**src/rtl/rob_retire_if.sv**
```systemverilog
// Allocation, completion, commit and retire signals of the in-order retirement buffer.
// The pipeline drives through master; the buffer sits on slave.
interface rob_retire_if #(
  parameter int unsigned ARCH_W = 5,
  parameter int unsigned PHYS_W = 6,
  parameter int unsigned TAG_W  = 4
);
  logic              flush;
  logic              alloc_valid;
  logic [ARCH_W-1:0] alloc_rd;
  logic [PHYS_W-1:0] alloc_phys_rd;
  logic [PHYS_W-1:0] alloc_old_phys;
  logic              alloc_ready;
  logic [TAG_W-1:0]  alloc_tag;
  logic              complete_valid;
  logic [TAG_W-1:0]  complete_tag;
  logic              commit_valid;
  logic [ARCH_W-1:0] commit_rd;
  logic [PHYS_W-1:0] commit_phys_rd;
  logic              retire_valid;
  logic [PHYS_W-1:0] retire_phys_reg;
  logic [TAG_W:0]    count;
  logic              empty;

  modport master (
    output flush, alloc_valid, alloc_rd, alloc_phys_rd, alloc_old_phys,
           complete_valid, complete_tag,
    input  alloc_ready, alloc_tag, commit_valid, commit_rd, commit_phys_rd,
           retire_valid, retire_phys_reg, count, empty
  );

  modport slave (
    input  flush, alloc_valid, alloc_rd, alloc_phys_rd, alloc_old_phys,
           complete_valid, complete_tag,
    output alloc_ready, alloc_tag, commit_valid, commit_rd, commit_phys_rd,
           retire_valid, retire_phys_reg, count, empty
  );
endinterface

```
**src/rtl/rob_retire.sv**
```systemverilog
// In-order retirement buffer: allocates renamed instructions, marks out-of-order
// completions, and retires one done head entry per cycle, freeing its displaced register.
module rob_retire #(
  parameter int unsigned DEPTH  = 16,
  parameter int unsigned ARCH_W = 5,
  parameter int unsigned PHYS_W = 6,
  parameter int unsigned TAG_W  = $clog2(DEPTH)
) (
  input  logic       clk,
  input  logic       reset,
  rob_retire_if.slave bus
);
  localparam int unsigned PTR_W = TAG_W + 1;

  logic [DEPTH-1:0]  valid_q, done_q;
  logic [DEPTH-1:0]  valid_n, done_n;
  logic [ARCH_W-1:0] rd_q   [DEPTH];
  logic [PHYS_W-1:0] phys_q [DEPTH];
  logic [PHYS_W-1:0] old_q  [DEPTH];
  logic [PTR_W-1:0]  head_q, tail_q;
  logic [TAG_W-1:0]  head_idx, tail_idx;
  logic [PTR_W-1:0]  count_c;
  logic              ready_c;
  logic              alloc_fire, retire_fire;

  logic              commit_valid_q;
  logic [ARCH_W-1:0] commit_rd_q;
  logic [PHYS_W-1:0] commit_phys_q;
  logic              retire_valid_q;
  logic [PHYS_W-1:0] retire_phys_q;

  // Extra pointer MSB separates full (count == DEPTH) from empty.
  assign head_idx    = head_q[TAG_W-1:0];
  assign tail_idx    = tail_q[TAG_W-1:0];
  assign count_c     = tail_q - head_q;
  assign ready_c     = (count_c != PTR_W'(DEPTH));
  assign alloc_fire  = bus.alloc_valid && ready_c && !bus.flush;
  assign retire_fire = valid_q[head_idx] && done_q[head_idx] && !bus.flush;

  // Entry status: completion, then retire clears the head, then allocation claims the tail.
  always_comb begin
    valid_n = valid_q;
    done_n  = done_q;
    if (bus.complete_valid && valid_q[bus.complete_tag]) begin
      done_n[bus.complete_tag] = 1'b1;
    end
    if (retire_fire) begin
      valid_n[head_idx] = 1'b0;
      done_n[head_idx]  = 1'b0;
    end
    if (alloc_fire) begin
      valid_n[tail_idx] = 1'b1;
      done_n[tail_idx]  = 1'b0;
    end
    if (bus.flush) begin
      valid_n = '0;
      done_n  = '0;
    end
  end

  always_ff @(posedge clk or posedge reset) begin
    if (reset) begin
      head_q  <= '0;
      tail_q  <= '0;
      valid_q <= '0;
      done_q  <= '0;
    end else begin
      valid_q <= valid_n;
      done_q  <= done_n;
      if (bus.flush) begin
        head_q <= '0;
        tail_q <= '0;
      end else begin
        if (alloc_fire)  tail_q <= tail_q + PTR_W'(1);
        if (retire_fire) head_q <= head_q + PTR_W'(1);
      end
    end
  end

  always_ff @(posedge clk or posedge reset) begin
    if (reset) begin
      for (int unsigned i = 0; i < DEPTH; i++) begin
        rd_q[i]   <= '0;
        phys_q[i] <= '0;
        old_q[i]  <= '0;
      end
    end else if (alloc_fire) begin
      rd_q[tail_idx]   <= bus.alloc_rd;
      phys_q[tail_idx] <= bus.alloc_phys_rd;
      old_q[tail_idx]  <= bus.alloc_old_phys;
    end
  end

  // x0 commits but frees nothing; data fields hold while their valid is low.
  always_ff @(posedge clk or posedge reset) begin
    if (reset) begin
      commit_valid_q <= 1'b0;
      commit_rd_q    <= '0;
      commit_phys_q  <= '0;
      retire_valid_q <= 1'b0;
      retire_phys_q  <= '0;
    end else begin
      commit_valid_q <= retire_fire;
      retire_valid_q <= retire_fire && (rd_q[head_idx] != '0);
      if (retire_fire) begin
        commit_rd_q   <= rd_q[head_idx];
        commit_phys_q <= phys_q[head_idx];
        if (rd_q[head_idx] != '0) retire_phys_q <= old_q[head_idx];
      end
    end
  end

  assign bus.alloc_ready     = ready_c;
  assign bus.alloc_tag       = tail_idx;
  assign bus.count           = count_c;
  assign bus.empty           = (count_c == '0);
  assign bus.commit_valid    = commit_valid_q;
  assign bus.commit_rd       = commit_rd_q;
  assign bus.commit_phys_rd  = commit_phys_q;
  assign bus.retire_valid    = retire_valid_q;
  assign bus.retire_phys_reg = retire_phys_q;
endmodule

```
**src/flat_wrapper.sv**
```systemverilog
// flat-port wrapper written by rule: the top's interface ports become plain ports
module rob_retire_flat 
#(
  parameter int unsigned DEPTH  = 16,
  parameter int unsigned ARCH_W = 5,
  parameter int unsigned PHYS_W = 6,
  parameter int unsigned TAG_W  = $clog2(DEPTH)
)
  (clk, reset, bus_flush, bus_alloc_valid, bus_alloc_rd, bus_alloc_phys_rd, bus_alloc_old_phys, bus_complete_valid, bus_complete_tag, bus_alloc_ready, bus_alloc_tag, bus_commit_valid, bus_commit_rd, bus_commit_phys_rd, bus_retire_valid, bus_retire_phys_reg, bus_count, bus_empty);
  rob_retire_if #(.ARCH_W(ARCH_W), .PHYS_W(PHYS_W), .TAG_W(TAG_W)) bus_i ();
  input  logic clk;
  input  logic reset;
  input wire logic [$bits(bus_i.flush)-1:0] bus_flush;
  input wire logic [$bits(bus_i.alloc_valid)-1:0] bus_alloc_valid;
  input wire logic [$bits(bus_i.alloc_rd)-1:0] bus_alloc_rd;
  input wire logic [$bits(bus_i.alloc_phys_rd)-1:0] bus_alloc_phys_rd;
  input wire logic [$bits(bus_i.alloc_old_phys)-1:0] bus_alloc_old_phys;
  input wire logic [$bits(bus_i.complete_valid)-1:0] bus_complete_valid;
  input wire logic [$bits(bus_i.complete_tag)-1:0] bus_complete_tag;
  output wire logic [$bits(bus_i.alloc_ready)-1:0] bus_alloc_ready;
  output wire logic [$bits(bus_i.alloc_tag)-1:0] bus_alloc_tag;
  output wire logic [$bits(bus_i.commit_valid)-1:0] bus_commit_valid;
  output wire logic [$bits(bus_i.commit_rd)-1:0] bus_commit_rd;
  output wire logic [$bits(bus_i.commit_phys_rd)-1:0] bus_commit_phys_rd;
  output wire logic [$bits(bus_i.retire_valid)-1:0] bus_retire_valid;
  output wire logic [$bits(bus_i.retire_phys_reg)-1:0] bus_retire_phys_reg;
  output wire logic [$bits(bus_i.count)-1:0] bus_count;
  output wire logic [$bits(bus_i.empty)-1:0] bus_empty;
  assign bus_i.flush = bus_flush;
  assign bus_i.alloc_valid = bus_alloc_valid;
  assign bus_i.alloc_rd = bus_alloc_rd;
  assign bus_i.alloc_phys_rd = bus_alloc_phys_rd;
  assign bus_i.alloc_old_phys = bus_alloc_old_phys;
  assign bus_i.complete_valid = bus_complete_valid;
  assign bus_i.complete_tag = bus_complete_tag;
  assign bus_alloc_ready = bus_i.alloc_ready;
  assign bus_alloc_tag = bus_i.alloc_tag;
  assign bus_commit_valid = bus_i.commit_valid;
  assign bus_commit_rd = bus_i.commit_rd;
  assign bus_commit_phys_rd = bus_i.commit_phys_rd;
  assign bus_retire_valid = bus_i.retire_valid;
  assign bus_retire_phys_reg = bus_i.retire_phys_reg;
  assign bus_count = bus_i.count;
  assign bus_empty = bus_i.empty;
  rob_retire #(.DEPTH(DEPTH), .ARCH_W(ARCH_W), .PHYS_W(PHYS_W), .TAG_W(TAG_W)) u_core (.clk(clk), .reset(reset), .bus(bus_i));
endmodule
```
**config.mk**
```make
export PLATFORM = ihp-sg13g2
export DESIGN_NAME = rob_retire_flat
export DESIGN_NICKNAME = d
export VERILOG_FILES = /design/src/rtl/rob_retire_if.sv /design/src/rtl/rob_retire.sv /design/src/flat_wrapper.sv
export SDC_FILE = /design/constraint.sdc
export NUM_CORES = 1
export LEC_CHECK = 0
export BUFFER_PORTS_ARGS = -buffer_cell sg13g2_buf_4
export CAP_MARGIN = 10
export CORE_MARGIN = 25
export CORE_UTILIZATION = 55
export DETAILED_ROUTE_END_ITERATION = 8
export GPL_ROUTABILITY_DRIVEN = 0
export PLACE_DENSITY = 0.75
export REMOVE_ABC_BUFFERS = 1
export SLEW_MARGIN = 20
export SYNTH_ARGS = -nofsm -noshare
export SYNTH_HDL_FRONTEND = slang
export SYNTH_SLANG_ARGS = --single-unit
export TNS_END_PERCENT = 50
```
**constraint.sdc**
```tcl
create_clock -name clk -period 7.72 [get_ports clk]
set_input_delay 1.158 -clock clk [delete_from_list [all_inputs] [get_ports clk]]
set_output_delay 1.158 -clock clk [all_outputs]
set_load 0.1 [all_outputs]
```
==> results of run 1 <==
==> cells by family (layout without fill, tap and decap cells) <==
kind of cell / Yosys count / count (layout)
and+or+nand+nor: 168 / 168
DFF: 333 / 333
muxes: 379 / 379
AOI/OAI and AO/OA: 72 / 72
xor gates and xnor gates: 17 / 17
buffers and inverters: 135 / 286
==> area by class of cell <==
type	instances	area [um2]	area share, %
flip-flops and latches	333	16300	51.1
multi-input cells	636	11100	34.9
clock buffers	58	2410	7.57
repair buffers	217	1970	6.19
inverters	11	65.3	0.205
==> final timing paths <==
kind	to	slack, ns	cells after the start
setup reg to reg	u_core.bus.retire_phys_reg[1]	4.57	9
min in group asynchronous	u_core.phys_q[30]	1.09	2
hold reg to reg	u_core.done_q[7]	0.30	2
setup / recovery	u_core.bus.retire_phys_reg[1]	4.57	9
hold / removal	u_core.done_q[7]	0.30	2
max in group asynchronous	u_core.rd_q[75]	5.02	9
==> through the flow <==
stage               util [%]  cell area [um2]  hold slack (ns)
floorplan                  -            27500            0.264
global placement        57.0            29500            0.285
detailed placement      57.0            29500            0.284
CTS                     61.7            31900            0.293
global route            61.7            31900            0.306
finish                  61.7            31900            0.297
==> per-layer routing <==
metal   vias to the layer above  global-route usage, %  wire length, um  part of all wire [%]
Metal2                     4620                   20.8            26600                    50
Metal4                        0                 0.0833              945                   1.8
Metal5                        -                      0                0                     0
Metal1                     4672                      -                -                     -
Metal3                      138                   15.8            25900                    48
==> cells in the mapped netlist <==
cell type,n
sg13g2_dfrbpq_1,333
sg13g2_mux2_1,291
sg13g2_mux4_1,88
sg13g2_buf_1,67
sg13g2_a21oi_1,36
sg13g2_nor2_1,34
sg13g2_nand2_1,32
sg13g2_buf_2,29
sg13g2_o21ai_1,23
sg13g2_buf_4,18
sg13g2_nor3_1,16
sg13g2_and2_1,14
sg13g2_nand3_1,12
sg13g2_inv_1,10
sg13g2_nand2b_1,10
sg13g2_buf_8,9
sg13g2_xnor2_1,9
sg13g2_a22oi_1,8
sg13g2_nor4_1,8
sg13g2_xor2_1,8
sg13g2_nor2b_1,7
sg13g2_and4_1,6
sg13g2_or3_1,5
sg13g2_a21o_1,4
sg13g2_nand4_1,4
sg13g2_nor3_2,4
sg13g2_or2_1,4
sg13g2_nand3b_1,3
sg13g2_and3_1,2
sg13g2_or4_1,2
sg13g2_a21oi_2,1
sg13g2_buf_16,1
sg13g2_inv_4,1
sg13g2_nand2_2,1
sg13g2_nand2b_2,1
sg13g2_nor2_2,1
sg13g2_nor2b_2,1
sg13g2_nor4_2,1
==> worst max-delay path: cells and delay by family (launching register included) <==
| family | cells | cell delay [ns] |
|---|---|---|
| AOI/OAI and AO/OA | 1 | 0.78 |
| buffers and inverters | 3 | 0.75 |
| and+or+nand+nor | 3 | 0.68 |
| muxes | 2 | 0.55 |
| DFF | 1 | 0.24 |
==> placed cells by master (no fill, tap or decap), types with 2 or more instances in the layout <==
master             n
sg13g2_a21o_1      4
sg13g2_a21oi_1    36
sg13g2_a22oi_1     8
sg13g2_and2_1     14
sg13g2_and3_1      2
sg13g2_and4_1      6
sg13g2_buf_1     162
sg13g2_buf_16     48
sg13g2_buf_4      55
sg13g2_buf_8      10
sg13g2_dfrbpq_1  333
sg13g2_inv_1      10
sg13g2_mux2_1    291
sg13g2_mux4_1     88
sg13g2_nand2_1    32
sg13g2_nand2b_1   10
sg13g2_nand3_1    12
sg13g2_nand3b_1    3
sg13g2_nand4_1     4
sg13g2_nor2_1     34
sg13g2_nor2b_1     7
sg13g2_nor3_1     16
sg13g2_nor3_2      4
sg13g2_nor4_1      8
sg13g2_o21ai_1    23
sg13g2_or2_1       4
sg13g2_or3_1       5
sg13g2_or4_1       2
sg13g2_xnor2_1     9
sg13g2_xor2_1      8
==> report_power, final <==
| group | switching, uW | total, uW | internal, uW |
|---|---|---|---|
| combinational | 108 | 245 | 137 |
| sequential | 47.7 | 2570 | 2520 |
| clock | 515 | 1510 | 993 |
| total | 671 | 4320 | 3650 |
==> reports/qor.csv, run 1 <==
stage,metric,value,unit
run_status,result of the run,"complete, no violations",
critical_path,biggest fanout along the worst timing path,8,
floorplanning,I/O pin count,56,
sta,total negative slack for setup checks,0,ns
critical_path,Worst EP required,7.91,ns
grt,number of antenna violations at the first check in global routing,0,
place,Port-buffer cells,55,
sta,worst clock skew,0.0157,ns
drt,Wirelength per Cell,42.6,um
hold_path,class of the tightest hold or removal check,reg -> reg,
grt,global-route wire length before repair,80400,um
synth,largest cells by area after synthesis,"sg13g2_dfrbpq_1, sg13g2_mux2_1, sg13g2_mux4_1",
layout,share of cells above drive strength 1,9.88,%
place,detailed-placement wirelength estimate,38000,um
layout,number of nets in the finished design,1276,
drt,Final Routed Wirelength,53400,um
floorplanning,initial core utilization,55.6,%
place,worst slack after detailed placement,4.63,ns
floorplanning,Row Count,60,
critical_path,kind of critical path,reg -> reg,
floorplanning,Chip Height,279,um
floorplanning,die width,279,um
layout,Non-Filler Instances,1255,
cts,TritonCTS clock tree,done,
synth,portion of netlist area occupied by mux cells,30.0,%
cts,clock sinks,333,
cts,number of cells upsized or downsized after cts,0,
sta,number of pins exceeding their max-slew limit in the final report,0,
synth,number of synthesized register bits,333,
synth,"Seq/Total Area, Yosys",56.7,%
cts,H-tree levels,3,
floorplanning,Die Footprint,0.0777,mm2
layout,synthesis-to-finish area growth,10.8,%
synth,simple-gate share of the synthesized area,5.42,%
sta,worst slew margin relative to its limit,67.3,%
grt,pin count of the biggest net entering global routing,9,
synth,mapped cell area,0.0288,mm2
floorplanning,area inside the core boundary,0.0517,mm2
synth,post-synthesis share of cell area spent on xor and xnor gates,0.858,%
sta,final worst setup slack,4.57,ns
layout,antenna fix cells,0,
power_and_ir_drop,Leakage,1.49,uW
critical_path,highest cell delay on the worst timing path,0.78,ns
sta,Final setup viols,0,
synth,top cell type's share of synthesized area,56.7,%
synth,Synth warnings,1,
cts,maximum buffer depth of the clock tree,3,
synth,main combinational cell family by area after synthesis,multiplexers,
place,DP Cell Count,1197,
layout,Fill cells,2268,
critical_path,slowest library cell on the worst path,sg13g2_a21oi_1,
critical_path,startpoint of the worst setup timing path,u_core.head_q[0],
cts,count of hold-fix buffers inserted at cts,0,
sta,highest achievable clock rate,318,MHz
sta,"Hold Vio Cnt, Final",0,
drt,Via density,7.51,
cts,Post CTS Setup Buffer Count,0,
critical_path,CP cell instances,"buf_1, buf_1, buf_1, mux4_1, nor2b_1, nor3_1, nand3_1, a21oi_1, mux2_1",
sta,unrepaired setup endpoints after global routing,false,
hold_path,launch point of the worst hold path,u_core.done_q[7],
grt,GRT Resource Usage Total,9.04,%
synth,compound-cell area share of the yosys netlist,2.39,%
critical_path,Setup crit end kind,flop,
synth,distinct cell type count of the synthesized netlist,38,
flow_run,count of max-cap constraint violations,0,
synth,Yosys top cell by area,sg13g2_dfrbpq_1,
drt,DRC viols,0,
cts,clock transition time at the flip-flop clock pins of the worst setup and hold paths,0.03,ns
cts,root buffer selected by CTS,sg13g2_buf_8,
power_and_ir_drop,Cell Pwr Density,135,mW/mm2
sta,Slew @ Worst Pin,0.820,ns
grt,vias in the first global route,10300,
grt,leftover overflow at the end of global routing,0,
floorplanning,Taps Inserted,0,
drt,Initial DRC Count,535,
drt,Post-DRT Antenna Nets,0,
drt,vias post-DR,9430,
critical_path,sort of element at the start of the critical path,flop,
synth,post-synthesis area per instance,26.1,um2
sta,fin crit share,40.8,%
critical_path,origin of the critical flop-to-flop path,u_core.head_q[0],
cts,CTS buffer count,51,
critical_path,WP data arrival,3.34,ns
sta,max-fanout violation count,0,
sta,post-route minimum period,3.15,ns
layout,largest registers,"u_core.old_q: 96 flops, u_core.phys_q: 96 flops, u_core.rd_q: 80 flops",
critical_path,most common cell type on the critical path,sg13g2_buf_1,
drt,Pre-antenna DRT Iters,4,
cts,clock latency on the worst-skew pair,0.33,ns
power_and_ir_drop,maximum vdd ir drop,1630,uV
synth,cell count after synthesis,1104,
power_and_ir_drop,overall power,4320,uW
No activity file was read; power rests on OpenSTA's default activity.
==> run 2: changes to the inputs <==
==> constraint.sdc (replaced) <==
create_clock -name clk -period 2.95 [get_ports clk]
set_input_delay 0.4425 -clock clk [delete_from_list [all_inputs] [get_ports clk]]
set_output_delay 0.4425 -clock clk [all_outputs]
set_load 0.1 [all_outputs]
==> reports/qor.csv, run 2 (synthesis results as in run 1) <==
stage,metric,value,unit
grt,global-route wire length before repair,79900,um
critical_path,sort of element at the start of the critical path,flop,
hold_path,class of the tightest hold or removal check,reg -> reg,
grt,leftover overflow at the end of global routing,0,
sta,fin crit share,83.1,%
sta,highest achievable clock rate,408,MHz
critical_path,biggest fanout along the worst timing path,8,
drt,Final Routed Wirelength,53100,um
floorplanning,I/O pin count,56,
layout,antenna fix cells,0,
sta,Slew @ Worst Pin,0.649,ns
sta,Final setup viols,0,
drt,Pre-antenna DRT Iters,4,
power_and_ir_drop,internal power,9550,uW
drt,Initial DRC Count,525,
critical_path,Setup crit end kind,flop,
drt,Metal2 routed wirelength after detailed routing,26500,um
drt,Metal3 wire length,25400,um
cts,clock transition time at the flip-flop clock pins of the worst setup and hold paths,0.03,ns
drt,Post-DRT Antenna Nets,0,
sta,number of pins exceeding their max-slew limit in the final report,0,
run_status,result of the run,"complete, no violations",
drt,Wirelength per Cell,41.8,um
layout,"commonest non-fill, non-tap cells in the layout","sg13g2_dfrbpq_1, sg13g2_mux2_1, sg13g2_buf_1, sg13g2_mux4_1, sg13g2_buf_4",
power_and_ir_drop,fraction of power spent switching nets,15.3,%
floorplanning,die width,279,um
sta,worst slew margin relative to its limit,74.1,%
place,detailed-placement wirelength estimate,38700,um
critical_path,reg2reg setup slack,0.50,ns
cts,H-tree levels,3,
drt,Via density,7.54,
layout,share of cells above drive strength 1,10.5,%
cts,number of cells upsized or downsized after cts,0,
grt,GRT Resource Usage Total,8.93,%
floorplanning,initial core utilization,55.6,%
floorplanning,Chip Height,279,um
sta,unrepaired setup endpoints after global routing,false,
power_and_ir_drop,Cell Pwr Density,352,mW/mm2
sta,worst clock skew,0.00951,ns
layout,synthesis-to-finish area growth,11.3,%
power_and_ir_drop,share of power burned in the clock network,34.8,%
place,Port-buffer cells,55,
drt,DRC viols,0,
power_and_ir_drop,maximum vdd ir drop,3410,uV
cts,maximum buffer depth of the clock tree,3,
critical_path,origin of the critical flop-to-flop path,u_core.head_q[0],
drt,amount of wire on Metal4 after detailed routing,1180,um
cts,clock latency on the worst-skew pair,0.31,ns
critical_path,WP data arrival,2.64,ns
cts,CTS buffer count,51,
critical_path,Worst EP required,3.14,ns
power_and_ir_drop,Leakage,1.48,uW
layout,Seq. cell area,0.0163,mm2
grt,number of antenna violations at the first check in global routing,0,
floorplanning,Die Footprint,0.0777,mm2
grt,vias in the first global route,10400,
floorplanning,Row Count,60,
critical_path,logic depth of the worst register-to-register path,7,
power_and_ir_drop,Sw Pwr,1720,uW
layout,combined area of the multi-input logic cells,0.0111,mm2
critical_path,worst setup path endpoint,u_core.bus.retire_phys_reg[3],
sta,WHS,0.300,ns
layout,Fill cells,2304,
cts,clock sinks,333,
sta,"Hold Vio Cnt, Final",0,
layout,post-route core utilization,61.9,%
cts,TritonCTS clock tree,done,
drt,vias post-DR,9578,
critical_path,endpoint of the worst-slack reg-to-reg timing path,u_core.bus.retire_phys_reg[3],
cts,Post CTS Setup Buffer Count,0,
critical_path,startpoint of the worst setup timing path,u_core.head_q[0],
floorplanning,Taps Inserted,0,
critical_path,kind of critical path,reg -> reg,
cts,root buffer selected by CTS,sg13g2_buf_8,
layout,largest registers,"u_core.old_q: 96 flops, u_core.phys_q: 96 flops, u_core.rd_q: 80 flops",
flow_run,count of max-cap constraint violations,0,
layout,"commonest non-fill, non-tap cell in the layout",sg13g2_dfrbpq_1,
power_and_ir_drop,overall power,11300,uW
floorplanning,area inside the core boundary,0.0517,mm2
power_and_ir_drop,register share of total power,59.6,%
sta,post-route minimum period,2.45,ns
sta,max-fanout violation count,0,
cts,count of hold-fix buffers inserted at cts,0,
grt,pin count of the biggest net entering global routing,9,
power_and_ir_drop,portion of total power attributed to combinational logic,5.6,%
layout,number of nets in the finished design,1291,
## run 2: cell count changes in the layout (fill, tap and decap cells not counted)
| cell | change |
|---|---|
| sg13g2_buf_2 | +9 |
| sg13g2_buf_1 | +6 |
## run 2: area by class of cell
| type | count | area share (%) |
|---|---|---|
| inverters | 11 | 0.204 |
| multi-input cells | 636 | 34.8 |
| flip-flops and latches | 333 | 50.9 |
| repair buffers | 232 | 6.56 |
| clock buffers | 58 | 7.54 |
## run 2: power by group through the flow
| stage | clock network, uW | logic, uW | registers, uW |
|---|---|---|---|
| final | 3920 | 636 | 6710 |
| after global routing | 4070 | 679 | 6740 |
| after CTS | 3920 | 637 | 6710 |
| after detailed placement | 0 | 632 | 6760 |
| after global placement | 0 | 617 | 6760 |
| after floorplan | 0 | 431 | 6850 |
## run 2: per-layer routing
metal   vias up  global-route usage, %  part of all wire (%)
Metal4        0                 0.0278                   2.2
Metal1     4715                      -                     -
Metal5        -                      0                     0
Metal2     4679                   20.9                    50
Metal3      184                   15.3                    48
## run 2: metrics by stage
| step | setup WS (ns) | instances | cell area (um2) | setup TNS [ns] |
|---|---|---|---|---|
| after floorplan | -3.31 | 980 | 27500 | -1770.35 |
| after global placement | 0.615 | 1212 | 29600 | 0 |
| after detailed placement | 0.491 | 1212 | 29600 | 0 |
| after CTS | 0.472 | 1270 | 32000 | 0 |
| after global routing | 0.366 | 1270 | 32000 | 0 |
| final | 0.499 | 1270 | 32000 | 0 |
## run 2: worst max-delay path, stage by stage, from the launching register on
cell	delay, ns
sg13g2_dfrbpq_1	0.31
sg13g2_buf_1	0.23
sg13g2_buf_1	0.39
sg13g2_buf_1	0.36
sg13g2_buf_1	0.40
sg13g2_mux4_1	0.33
sg13g2_mux4_1	0.18
sg13g2_mux2_1	0.12
## run 2: worst min path at each step
stage	start	slack [ns]	endpoint	depth (start not counted)
final	u_core.done_q[15]	0.30	u_core.done_q[15]	2
after CTS	u_core.done_q[15]	0.29	u_core.done_q[15]	2
after global routing	bus_alloc_phys_rd[4]	0.29	u_core.phys_q[34]	2
after detailed placement	u_core.done_q[15]	0.28	u_core.done_q[15]	2
after global placement	u_core.done_q[15]	0.28	u_core.done_q[15]	2
after floorplan	u_core.done_q[15]	0.26	u_core.done_q[15]	2
==> run 3: changes to the inputs <==
--- a/config.mk
+++ b/config.mk
@@ -5,6 +5,7 @@
 export SDC_FILE = /design/constraint.sdc
 export NUM_CORES = 1
 export LEC_CHECK = 0
+export ABC_AREA = 1
 export BUFFER_PORTS_ARGS = -buffer_cell sg13g2_buf_4
 export CAP_MARGIN = 10
 export CORE_MARGIN = 25
==> constraint.sdc (replaced) <==
create_clock -name clk -period 2.4 [get_ports clk]
set_input_delay 0.36 -clock clk [delete_from_list [all_inputs] [get_ports clk]]
set_output_delay 0.36 -clock clk [all_outputs]
set_load 0.1 [all_outputs]
==> reports/qor.csv, run 3 <==
stage,metric,value,unit
run_status,result of the run,"complete, no violations",
sta,unrepaired setup endpoints after global routing,false,
cts,Post CTS Setup Buffer Count,0,
sta,worst clock skew,0.0149,ns
sta,WHS,0.200,ns
floorplanning,Taps Inserted,0,
drt,Via density,7.02,
synth,largest cells by area after synthesis,"sg13g2_dfrbpq_1, sg13g2_nand2_1, sg13g2_nand3_1",
critical_path,logic depth of the worst register-to-register path,16,
cts,maximum buffer depth of the clock tree,3,
cts,CTS buffer count,51,
sta,worst slew margin relative to its limit,80.9,%
layout,"commonest non-fill, non-tap cell in the layout",sg13g2_nand2_1,
grt,global-route wire length before repair,106000,um
sta,Final setup viols,0,
cts,clock transition time at the flip-flop clock pins of the worst setup and hold paths,0.03,ns
grt,pin count of the biggest net entering global routing,9,
grt,leftover overflow at the end of global routing,0,
place,DP Cell Count,2041,
critical_path,highest cell delay on the worst timing path,0.42,ns
critical_path,sort of element at the start of the critical path,flop,
cts,root buffer selected by CTS,sg13g2_buf_8,
sta,fin crit share,93.4,%
flow_run,count of max-cap constraint violations,0,
critical_path,Setup crit end kind,flop,
layout,combined area of the multi-input logic cells,0.0118,mm2
layout,synthesis-to-finish area growth,9.79,%
place,Port-buffer cells,55,
layout,Seq. cell area,0.0163,mm2
sta,max-fanout violation count,0,
synth,most common cell in the synthesized netlist,sg13g2_nand2_1,
floorplanning,area inside the core boundary,0.0555,mm2
synth,portion of netlist area occupied by mux cells,0.235,%
synth,most frequent cells after synthesis,"sg13g2_nand2_1, sg13g2_dfrbpq_1, sg13g2_nand3_1, sg13g2_nand2_2, sg13g2_a22oi_1",
synth,distinct cell type count of the synthesized netlist,30,
sta,highest achievable clock rate,446,MHz
layout,share of cells above drive strength 1,16.3,%
synth,top cell type's share of synthesized area,52.7,%
sta,Slew @ Worst Pin,0.480,ns
critical_path,reg2reg setup slack,0.16,ns
cts,TritonCTS clock tree,done,
synth,post-synthesis area per instance,16.5,um2
layout,number of nets in the finished design,2120,
cts,H-tree levels,3,
grt,GRT Resource Usage Total,11.0,%
critical_path,most common cell type on the critical path,sg13g2_nand2_2,
critical_path,biggest fanout along the worst timing path,8,
layout,"commonest non-fill, non-tap cells in the layout","sg13g2_nand2_1, sg13g2_dfrbpq_1, sg13g2_nand3_1, sg13g2_buf_1, sg13g2_nand2_2",
grt,vias in the first global route,14500,
power_and_ir_drop,maximum vdd ir drop,8480,uV
critical_path,Worst EP required,2.59,ns
layout,largest registers,"u_core.old_q: 96 flops, u_core.phys_q: 96 flops, u_core.rd_q: 80 flops",
floorplanning,Die Footprint,0.0825,mm2
synth,compound-cell area share of the yosys netlist,10.8,%
drt,DRC viols,0,
hold_path,number of cells traversed by the worst hold path,2,
synth,main combinational cell family by area after synthesis,simple AND/OR/NAND/NOR gates,
drt,Wirelength per Cell,33.2,um
drt,vias post-DR,14700,
floorplanning,die width,287,um
critical_path,endpoint of the worst-slack reg-to-reg timing path,u_core.rd_q[52],
cts,count of hold-fix buffers inserted at cts,0,
synth,Synth warnings,1,
synth,Yosys top cell by area,sg13g2_dfrbpq_1,
layout,antenna fix cells,0,
critical_path,slowest library cell on the worst path,sg13g2_nand3_1,
layout,Non-Filler Instances,2099,
synth,cell count after synthesis,1880,
layout,Fill cells,2854,
synth,"Seq/Total Area, Yosys",52.7,%
power_and_ir_drop,Leakage,1.55,uW
drt,Final Routed Wirelength,69800,um
critical_path,kind of critical path,reg -> reg,
synth,mapped cell area,0.0309,mm2
floorplanning,Row Count,62,
power_and_ir_drop,Cell Pwr Density,406,mW/mm2
floorplanning,initial core utilization,55.8,%
cts,number of cells upsized or downsized after cts,0,
drt,Post-DRT Antenna Nets,0,
floorplanning,I/O pin count,56,
hold_path,class of the tightest hold or removal check,in -> reg,
place,detailed-placement wirelength estimate,51500,um
hold_path,hold-critical path endpoint,u_core.valid_q[8],
critical_path,WP data arrival,2.43,ns
synth,post-synthesis share of cell area spent on xor and xnor gates,0.282,%
critical_path,origin of the critical flop-to-flop path,u_core.tail_q[0],
drt,Pre-antenna DRT Iters,5,
hold_path,launch point of the worst hold path,bus_flush,
grt,number of antenna violations at the first check in global routing,0,
critical_path,CP cell instances,"inv_8, nand2_2, a21oi_2, nand2_2, nand3_1, nand2_2, nand2_1, nand2_2, nand2_2, nand3_1, buf_1, nor2b_2, nand3_1, buf_1, nand2_1, nand2_1",
cts,clock sinks,333,
drt,Initial DRC Count,1055,
cts,clock latency on the worst-skew pair,0.33,ns
sta,number of pins exceeding their max-slew limit in the final report,0,
sta,post-route minimum period,2.24,ns
synth,Post-synth top flop,sg13g2_dfrbpq_1,
synth,simple-gate share of the synthesized area,26.9,%
synth,number of synthesized register bits,333,
floorplanning,Chip Height,287,um
sta,"Hold Vio Cnt, Final",0,
==> run 3: changes by cell type in the layout (fill, tap and decap cells not counted), sizes merged, moves of 88 or more <==
cell	previous run	this run
a22oi	8	163
mux2	291	4
buf	290	404
mux4	88	0
nand2	33	577
nand3	12	280
==> run 3: worst max-delay path by stage <==
stage                startpoint                             to  slack (ns)  depth (start not counted)
2_1_floorplan             reset   u_core.bus.commit_phys_rd[0]       -3.78                          1
3_3_place_gp   u_core.head_q[0]  u_core.bus.retire_phys_reg[4]        0.30                         12
3_5_place_dp   u_core.tail_q[0]                u_core.rd_q[54]        0.24                         16
4_1_cts        u_core.tail_q[0]                u_core.rd_q[52]        0.22                         16
5_1_grt        u_core.tail_q[0]                u_core.rd_q[52]        0.03                         16
6_report       u_core.tail_q[0]                u_core.rd_q[52]        0.16                         16
==> run 3: report_power, final <==
| part | internal [uW] | switching (uW) |
|---|---|---|
| registers | 8040 | 148 |
| clock network | 3190 | 1650 |
| logic | 271 | 495 |
==> run 3: worst max-delay path: cells and delay by family, from the launching register on <==
family                 cells  cell delay [ns]
AND/OR/NAND/NOR           12             1.25
AO/OA/AOI/OAI              1             0.10
flip-flops                 1             0.27
buffers and inverters      3             0.48
==> run 3: layout make-up <==
class                      instances  area share [%]
sequential                       333            48.0
multi-input combinational       1301            34.8
timing repair buffer             346            9.03
clock buffer                      58            7.10
inverter                          61            1.06
==> run 3: through the flow <==
stage	util [%]	setup slack [ns]	TNS, ns	area [um2]	power [uW]
CTS	61.2	0.218	0	34000	13800
finish	61.2	0.159	0	34000	13800
global route	61.2	0.0315	0	34000	14100
global placement	56.9	0.303	0	31600	8960
detailed placement	56.9	0.243	0	31600	8990
floorplan	-	-3.78	-1685.71	28500	8780
==> run 3: per-layer routing <==
layer,vias up,GRT usage (%),routed length (um)
Metal5,-,0.0377,242
Metal4,32,0.250,4580
Metal3,734,18.3,32400
Metal2,6915,26.0,32500
Metal1,7046,-,-
==> run 3: kinds of logic after synthesis <==
group / after synthesis
buffers and inverters: 246
AND/OR/NAND/NOR: 965
AO/OA/AOI/OAI: 326
flip-flops: 333
multiplexers: 4
XOR/XNOR: 6
